$ cat src/rtl/wb_pkg.sv
`default_nettype none
// ============================================================================
// Package     : wb_pkg
// Description : Shared defaults and types for the regfile writeback queue.
//               WB_DATA_W / WB_ADDR_W / WB_DEPTH are the default geometry.
//               wb_entry_t is one queued writeback (destination + value).
//               wb_count_t holds the occupancy count 0..WB_DEPTH.
// Revision    : 1.0 - initial release
// ============================================================================
package wb_pkg;

    localparam int WB_DATA_W = 16;
    localparam int WB_ADDR_W = 4;
    localparam int WB_DEPTH  = 4;
    localparam int WB_CNT_W  = $clog2(WB_DEPTH) + 1;

    typedef struct packed {
        logic [WB_ADDR_W-1:0] addr;
        logic [WB_DATA_W-1:0] data;
    } wb_entry_t;

    typedef logic [WB_CNT_W-1:0] wb_count_t;

endpackage : wb_pkg
`default_nettype wire

$ cat src/rtl/wb_fwd_match.sv
`default_nettype none
// ============================================================================
// Module      : wb_fwd_match
// Description : Forwarding lookup over the writeback queue storage. Returns
//               whether any valid entry targets i_lookupAddr and, if so, the
//               data of the youngest such entry (0 on miss).
// Ports       : i_entryAddr  - per-slot destination register
//               i_entryData  - per-slot data
//               i_entryValid - per-slot valid bit
//               i_tailPtr    - next free slot (one past the youngest entry)
//               i_lookupAddr - register address being read
//               o_hit        - some valid entry matches
//               o_data       - youngest matching data, 0 on miss
// Revision    : 1.0 - initial release
// ============================================================================
module wb_fwd_match
    import wb_pkg::*;
#(
    parameter int DATA_W = WB_DATA_W,
    parameter int ADDR_W = WB_ADDR_W,
    parameter int DEPTH  = WB_DEPTH
) (
    input  logic [DEPTH-1:0][ADDR_W-1:0] i_entryAddr,
    input  logic [DEPTH-1:0][DATA_W-1:0] i_entryData,
    input  logic [DEPTH-1:0]             i_entryValid,
    input  logic [$clog2(DEPTH)-1:0]     i_tailPtr,
    input  logic [ADDR_W-1:0]            i_lookupAddr,
    output logic                         o_hit,
    output logic [DATA_W-1:0]            o_data
);

    localparam int PTR_W = $clog2(DEPTH);

    logic [PTR_W-1:0] w_idx;

    // Walk the slots starting at the tail: the tail slot holds the oldest
    // entry when full, and the slot just before the tail holds the youngest.
    // Later matches overwrite earlier ones, so the youngest match wins.
    // Slots that are free are skipped through their valid bit.
    always_comb begin
        o_hit  = 1'b0;
        o_data = '0;
        w_idx  = '0;
        for (int k = 0; k < DEPTH; k++) begin
            w_idx = i_tailPtr + PTR_W'(k);
            if (i_entryValid[w_idx] && (i_entryAddr[w_idx] == i_lookupAddr)) begin
                o_hit  = 1'b1;
                o_data = i_entryData[w_idx];
            end
        end
    end

endmodule : wb_fwd_match
`default_nettype wire

$ cat src/rtl/writeback_queue.sv
`default_nettype none
// ============================================================================
// Module      : writeback_queue
// Description : Buffers register writebacks from the load unit and the ALU
//               and feeds them, in arrival order, into the regfile's single
//               write port. Two combinational forwarding ports expose the
//               youngest pending value for each regfile read address.
// Ports       : clk, reset (async, active-low)
//               mem_valid/mem_addr/mem_data/mem_ready - load unit writeback
//               alu_valid/alu_addr/alu_data/alu_ready - ALU writeback
//               wb_en                                 - write port free
//               regWrite/writeAddr/writeData          - regfile write port
//               readAddr1/2, fwdHit1/2, fwdData1/2    - forwarding ports
//               pending                               - occupancy count
// Revision    : 1.0 - initial release
// ============================================================================
module writeback_queue
    import wb_pkg::*;
#(
    parameter int DATA_W = WB_DATA_W,
    parameter int ADDR_W = WB_ADDR_W,
    parameter int DEPTH  = WB_DEPTH
) (
    input  logic                     clk,
    input  logic                     reset,
    input  logic                     mem_valid,
    input  logic [ADDR_W-1:0]        mem_addr,
    input  logic [DATA_W-1:0]        mem_data,
    output logic                     mem_ready,
    input  logic                     alu_valid,
    input  logic [ADDR_W-1:0]        alu_addr,
    input  logic [DATA_W-1:0]        alu_data,
    output logic                     alu_ready,
    input  logic                     wb_en,
    output logic                     regWrite,
    output logic [ADDR_W-1:0]        writeAddr,
    output logic [DATA_W-1:0]        writeData,
    input  logic [ADDR_W-1:0]        readAddr1,
    input  logic [ADDR_W-1:0]        readAddr2,
    output logic                     fwdHit1,
    output logic [DATA_W-1:0]        fwdData1,
    output logic                     fwdHit2,
    output logic [DATA_W-1:0]        fwdData2,
    output logic [$clog2(DEPTH):0]   pending
);

    localparam int PTR_W = $clog2(DEPTH);
    localparam int CNT_W = PTR_W + 1;
    localparam logic [CNT_W-1:0] c_FULL_COUNT = CNT_W'(DEPTH);

    logic [DEPTH-1:0][ADDR_W-1:0] r_addr;
    logic [DEPTH-1:0][DATA_W-1:0] r_data;
    logic [DEPTH-1:0]             r_valid;
    logic [PTR_W-1:0]             r_head;
    logic [PTR_W-1:0]             r_tail;
    logic [CNT_W-1:0]             r_count;

    logic              w_full;
    logic              w_nonEmpty;
    logic              w_pushMem;
    logic              w_pushAlu;
    logic              w_push;
    logic              w_pop;
    logic [ADDR_W-1:0] w_pushAddr;
    logic [DATA_W-1:0] w_pushData;

    // ------------------------------------------------------------------
    // Acceptance. Ready is a function of occupancy only (never of wb_en),
    // so a full queue refuses a push even on a cycle where it drains.
    // The load unit has fixed priority: ALU is held off whenever mem_valid.
    // ------------------------------------------------------------------
    assign w_full     = (r_count == c_FULL_COUNT);
    assign w_nonEmpty = (r_count != '0);

    assign mem_ready = reset & ~w_full;
    assign alu_ready = reset & ~w_full & ~mem_valid;

    assign w_pushMem  = mem_valid & mem_ready;
    assign w_pushAlu  = alu_valid & alu_ready;
    assign w_push     = w_pushMem | w_pushAlu;
    assign w_pushAddr = w_pushMem ? mem_addr : alu_addr;
    assign w_pushData = w_pushMem ? mem_data : alu_data;

    // ------------------------------------------------------------------
    // Drain port, combinational from the head entry.
    // ------------------------------------------------------------------
    assign regWrite  = wb_en & w_nonEmpty;
    assign writeAddr = w_nonEmpty ? r_addr[r_head] : '0;
    assign writeData = w_nonEmpty ? r_data[r_head] : '0;
    assign w_pop     = regWrite;

    assign pending   = r_count;

    // ------------------------------------------------------------------
    // Storage and pointers. A push and a pop never touch the same slot:
    // that would need head==tail, i.e. empty (no pop) or full (no push).
    // ------------------------------------------------------------------
    always_ff @(posedge clk or negedge reset) begin
        if (!reset) begin
            r_addr  <= '0;
            r_data  <= '0;
            r_valid <= '0;
            r_head  <= '0;
            r_tail  <= '0;
            r_count <= '0;
        end else begin
            if (w_pop) begin
                r_valid[r_head] <= 1'b0;
                r_head          <= r_head + PTR_W'(1);
            end
            if (w_push) begin
                r_valid[r_tail] <= 1'b1;
                r_addr[r_tail]  <= w_pushAddr;
                r_data[r_tail]  <= w_pushData;
                r_tail          <= r_tail + PTR_W'(1);
            end
            case ({w_push, w_pop})
                2'b10:   r_count <= r_count + CNT_W'(1);
                2'b01:   r_count <= r_count - CNT_W'(1);
                default: r_count <= r_count;
            endcase
        end
    end

    // ------------------------------------------------------------------
    // Forwarding. Looks only at registered entries, so a push arriving
    // this cycle is not visible; the head stays visible while popping.
    // ------------------------------------------------------------------
    wb_fwd_match #(
        .DATA_W (DATA_W),
        .ADDR_W (ADDR_W),
        .DEPTH  (DEPTH)
    ) u_fwd1 (
        .i_entryAddr  (r_addr),
        .i_entryData  (r_data),
        .i_entryValid (r_valid),
        .i_tailPtr    (r_tail),
        .i_lookupAddr (readAddr1),
        .o_hit        (fwdHit1),
        .o_data       (fwdData1)
    );

    wb_fwd_match #(
        .DATA_W (DATA_W),
        .ADDR_W (ADDR_W),
        .DEPTH  (DEPTH)
    ) u_fwd2 (
        .i_entryAddr  (r_addr),
        .i_entryData  (r_data),
        .i_entryValid (r_valid),
        .i_tailPtr    (r_tail),
        .i_lookupAddr (readAddr2),
        .o_hit        (fwdHit2),
        .o_data       (fwdData2)
    );

endmodule : writeback_queue
`default_nettype wire

$ cat config.mk
export PLATFORM = asap7
export DESIGN_NAME = writeback_queue
export DESIGN_NICKNAME = d
export VERILOG_FILES = /design/src/rtl/wb_pkg.sv /design/src/rtl/wb_fwd_match.sv /design/src/rtl/writeback_queue.sv
export SDC_FILE = /design/constraint.sdc
export NUM_CORES = 1
export LEC_CHECK = 0
export BUFFER_PORTS_ARGS = -buffer_cell BUFx2_ASAP7_75t_R
export CAP_MARGIN = 20
export CORE_MARGIN = 1.2
export CORE_UTILIZATION = 55
export CORNER = TC
export CTS_CLUSTER_DIAMETER = 15
export DETAILED_ROUTE_END_ITERATION = 6
export MAX_ROUTING_LAYER = M5
export PLACE_DENSITY_LB_ADDON = 0.05
export SLEW_MARGIN = 30
export SYNTH_ARGS = -nofsm -noshare
export SYNTH_HDL_FRONTEND = slang
export SYNTH_SLANG_ARGS = --single-unit
$ cat constraint.sdc
# times in ps, capacitances in fF
create_clock -name clk -period 960 [get_ports clk]
set_input_delay 192 -clock clk [delete_from_list [all_inputs] [get_ports clk]]
set_output_delay 192 -clock clk [all_outputs]
set_load 0.5 [all_outputs]
# Yosys cells after proc, flatten, opt, wreduce, memory -nomap -nowiden
# Cells that the tools add are included.
# classes
addsub	6
magnitude_cmp	7
shift	0
n_reduce_logical	12
bitwise	11
n_eq_ne	11
multipliers	0
n_mux	61
div_mod_pow	0
# op_table
cell	count
$mux 16	16
$bmux 16 s2	5
$bwmux 64	1
$bmux 4 s2	5
$mux 4	10
$demux 16 s2	1
$eq 4x4->1	8
$bwmux 16	1
$lt 2x3->1 const B	5
$mux 1	14
$logic_and 1x1->1	10
$bmux 1 s2	4
$demux 4 s2	1
$pmux 3 s2	1
$and 1x1->1	5
$add 2x1->2 const B	2
$add 2x2->2 const B	2
$and 4x4->4	1
$demux 1 s2	2
$ge 2x1->1 const B	2
$not 4->4	1
$or 4x4->4	1
$add 3x1->3 const B	1
$eq 3x3->1 const B	1
other kinds (7)	8
# word_totals
latchBits	0
rom_bits	0
regBits	91
n_memories	0
ramBits	0
elab_cells	120

# Longest topological paths before layout
# depth
ltp_word	9
depth_mapped	12
ltp_nobuf	7

# Modules after synthesis
# Synthesis repeated with hierarchy kept, for this count alone.
# unflattened
hier_cells	1539
area_unflattened_um2	171.213
# modules_own_cells
module	cells_each	n_inst	seq_area_each_um2	area_each_um2
wb_fwd_match	482	2	0.000	46.685
writeback_queue	575	1	34.496	77.843

# Worst setup path before layout
# No wires, ideal clock.
# synth_timing
kind	input -> output
start	input port readAddr2[3]
end	output port fwdData2[10]
path_slack_ps	344.9
path_stages	9
arrival_ps	423.1
cell_sequence	BUFx2 > INVx1 > AND2x2 > AOI22x1 > AOI22x1 > BUFx2 > AND3x1 > AO221x1 > AO22x2
# synth_between
elab_chain_cells	6
word_cells_on_any_way	12
cone_classes	4 x eq/ne; 4 x mux; 4 x reduce/logical
# synth_lines
item	line_no	rtl
from (decl)	writeback_queue.sv:39	input logic [ADDR_W-1:0] readAddr2,
$eq 4x4->1	wb_fwd_match.sv:46	if (i_entryValid[w_idx] && (i_entryAddr[w_idx] == i_lookupAddr)) begin
$logic_and 1x1->1	wb_fwd_match.sv:46	
$mux 16 (3 in series)	wb_fwd_match.sv:46	
$mux 16 (*)	wb_fwd_match.sv:46	
to (decl)	writeback_queue.sv:43	output logic [DATA_W-1:0] fwdData2,
# Every way passes the cells marked *; elsewhere a longest branch is shown, timed or not.

# Worst setup path after layout
# layout_timing
start	register r_tail[0]
end	output port fwdData2[10]
# layout_between
elab_chain_cells	8
word_cells_on_any_way	39
cone_classes	3 x add/sub; 4 x eq/ne; 28 x mux; 4 x reduce/logical
# layout_lines
item	line_no	rtl
from (decl)	writeback_queue.sv:55	logic [PTR_W-1:0] r_tail;
from (signal assigned)	writeback_queue.sv:115	r_tail <= r_tail + PTR_W'(1);
$add 2x1->2 or $bmux 4 s2 (tied branches)	wb_fwd_match.sv:45, wb_fwd_match.sv:46	
$bmux 4 s2 or $mux 4 (tied branches)	wb_fwd_match.sv:46	
$mux 4 (implied by the code) or $eq 4x4->1 (tied branches)	wb_fwd_match.sv:46	
$eq 4x4->1 or $logic_and 1x1->1 (tied branches)	wb_fwd_match.sv:46	
$logic_and 1x1->1 or $mux 16 (tied branches)	wb_fwd_match.sv:46	
$mux 16 (2 in series)	wb_fwd_match.sv:46	
$mux 16 (*)	wb_fwd_match.sv:46	
# Every way passes the cells marked *; elsewhere a longest branch is shown, timed or not. The select of a mux whose other input is x is not followed.

==> out/metrics.yaml <==
status:
  status: "finished, final reports clean"
critical_path:
  worstSetupStartpointType: "register"
  worst-setup-path-type: "reg -> out"
  r2r_slack_ps: 503
  startpoint: "r_tail[0]"
  r2r-start: "pending[0]"
  cp.required_ps: 768
  worstReg2RegEnd: "r_data[28]"
  critical_path.endpoint: "fwdData2[10]"
  cp-end-kind: "output pin"
  arrival_ps: 552
  crit_fanout: 92
  reg2reg_depth: 7
finish:
  nNetsFinal: 1326
  syn_to_final_growth_pct: 6.46
  final_common_cell: "NAND2x1"
  finalNonFillerCells: 1393
  antenna_cells: 0
  final_cell_mix: "NAND2x1, OA21x2, OA211x2"
  drive_gt1_share_pct: 43.4
floorplan:
  die_h_um: 18.3
  core_um2: 249
  fp.dieArea_um2: 336
  row_count: 58
  die_width_um: 18.3
  io_pins: 113
  start_util_pct: 56.1
route:
  m2_length_um: 1520
  drc: 0
  route.m3.wl_um: 1280
  vias_per_cell: 7.99
  wl_m4_um: 339
  ant_nets: 0
  drt_iter0_drc: 344
  routed_wl_um: 3180
  wl_per_cell_um: 2.28
  drtPass1Iterations: 4
  vias: 11100
synthesis:
  synth.distinct_cells: 39
  yosys_warnings: 1
  synth_area_um2: 140
  yosys.area.top_type: "DFFASRHQNx1"
  synthCells: 1159
  ys_seq_area_share_pct: 24.7
  synth_area_leaders: "DFFASRHQNx1, NAND2x1, OA21x2"
  avgSynthCellArea_um2: 0.120
  netlist.area_leader.share_pct: 24.7
  synth-seq-cells: 91
worst_hold_path:
  worstHoldPathType: "reg -> reg"
sta:
  slew_headroom_pct: 33.9
  finalCriticalPeriod_ps: 744
  rsz0062_at_grt: "no"
  finalCritPeriodShare_pct: 77.5
  maxSlewViolCount: 0
  fmaxAchievable_ghz: 1.34
  setup_ws_ps: 216
  finalSetupTns_ps: 0
  finalHoldViolCount: 0
  tightest_slew_ps: 212
  finalSetupViolations: 0
  skew_ps: 4.74
cts:
  htreeDepth: 3
  clk_latency_ps: 64
  path_clk_slew_ps: 28
  cts_hold_buffers: 0
  cts_buffers: 9
  root_buffer: "BUFx4"
  clock_path_buffers: 2
  cts_num_sinks: 91
  cts_setup_buffers: 0
  cts_tree: "done"
  cts_resized: 0
pwr:
  pwr_density_cell_nw_per_um2: 9140
  peakVddDrop_mv: 3.40
  total_leakage_power_nw: 112
place:
  dpl.hpwl_um: 2390
  dp_cells: 1377
  portBuffers: 112
  finalWeightedCongestion: 0.631
  place_ws_ps: 299
run:
  maxCapViolCount: 0
grt:
  grt_pass1_wl_um: 4890
  grtUsageTotal_pct: 14.2
  grt_pass1_vias: 9083
  gr-total-overflow: 0
  grt_max_degree: 178
[layer usage]
layer / vias to the layer above / track usage (%) / part of all wire, %
M7: - / - / 0
M2: 6072 / 32.8 / 48
M4: 40 / 2.18 / 11
M6: 0 / - / 0
M3: 765 / 17.4 / 40
M5: 0 / 1.54 / 1.3
M1: 4254 / - / -
[kinds of logic (layout without fill, tap and decap cells)]
kind of cell / count (synthesis) / in the layout / share of synthesized area [%]
compound gates: 499 / 499 / 39.6
xor+xnor: 32 / 32 / 3.78
buf+inv: 187 / 215 / 9.24
flops: 91 / 91 / 24.7
other cells: 1 / 91 / 0.0313
simple gates: 349 / 349 / 22.6
[synth_stat cells, drive strengths merged]
| library cell | instances |
|---|---|
| OR3 | 20 |
| NAND3 | 2 |
| AOI211 | 2 |
| DFFASRHQN | 91 |
| OA22 | 2 |
| TIEHI | 1 |
| NOR2 | 3 |
| OR4 | 1 |
| NOR3 | 4 |
| XNOR2 | 28 |
| NAND2 | 207 |
| AO21 | 95 |
| OA211 | 127 |
| AOI22 | 8 |
| OR5 | 4 |
| AND3 | 58 |
| BUF | 109 |
| AND5 | 2 |
| XOR2 | 4 |
| AO221 | 32 |
| OA21 | 177 |
| AO22 | 32 |
| OA33 | 1 |
| OR2 | 1 |
| AO211 | 1 |
| OAI21 | 15 |
| INV | 78 |
| AOI21 | 7 |
| AND2 | 47 |
[report_power, final]
group / internal [W] / leakage (nW) / switching, W
clock network: 0.0000265 / 1.93 / 0.0000367
registers: 0.000194 / 17.3 / 0.0000836
logic: 0.000541 / 92.6 / 0.000476
[critical path, stage by stage, from the launching register on]
cell	delay [ps]
DFFASRHQNx1	68
BUFx3	72
OA211x2	84
AO21x2	35
XNOR2x1	23
OR5x1	90
OA21x2	45
AO22x2	25
BUFx2	19
[worst min-delay path by stage]
stage | from | to | slack (ps) | depth (start not counted)
floorplan | r_valid[0] | r_valid[0] | 60 | 1
global placement | r_valid[2] | r_valid[2] | 65 | 1
detailed placement | r_valid[2] | r_valid[2] | 67 | 1
CTS | r_valid[2] | r_valid[2] | 66 | 1
global route | r_valid[0] | r_valid[0] | 67 | 1
finish | r_valid[0] | r_valid[0] | 66 | 1
[layout make-up]
type / count / area, um^2
Timing Repair Buffer: 122 / 9.52
Sequential cell: 91 / 34.5
Clock inverter: 4 / 0.292
Fill cell: 1481 / 100
Clock buffer: 11 / 1.30
Tap cell: 116 / 3.38
Multi-Input combinational cell: 880 / 92.1
Inverter: 78 / 3.48
Tie cell: 91 / 3.98
[flip-flops by register name, summed over array words and instances (netlist names)]
name / flops
r_valid: 4
r_tail: 2
pending: 3
r_addr: 16
r_data: 64
r_head: 2
[per-stage QoR]
stage | util [%] | total power [W] | hold WS (ps) | instance area (um^2)
floorplan | - | 0.00117 | 60.1 | 144
detailed placement | 58.9 | 0.00128 | 66.5 | 147
finish | 59.8 | 0.00136 | 65.7 | 149
CTS | 59.6 | 0.00135 | 65.6 | 148
global route | 59.8 | 0.00141 | 67.0 | 149
global placement | 58.9 | 0.00128 | 65.1 | 147
(Power assumes the default switching activity.)
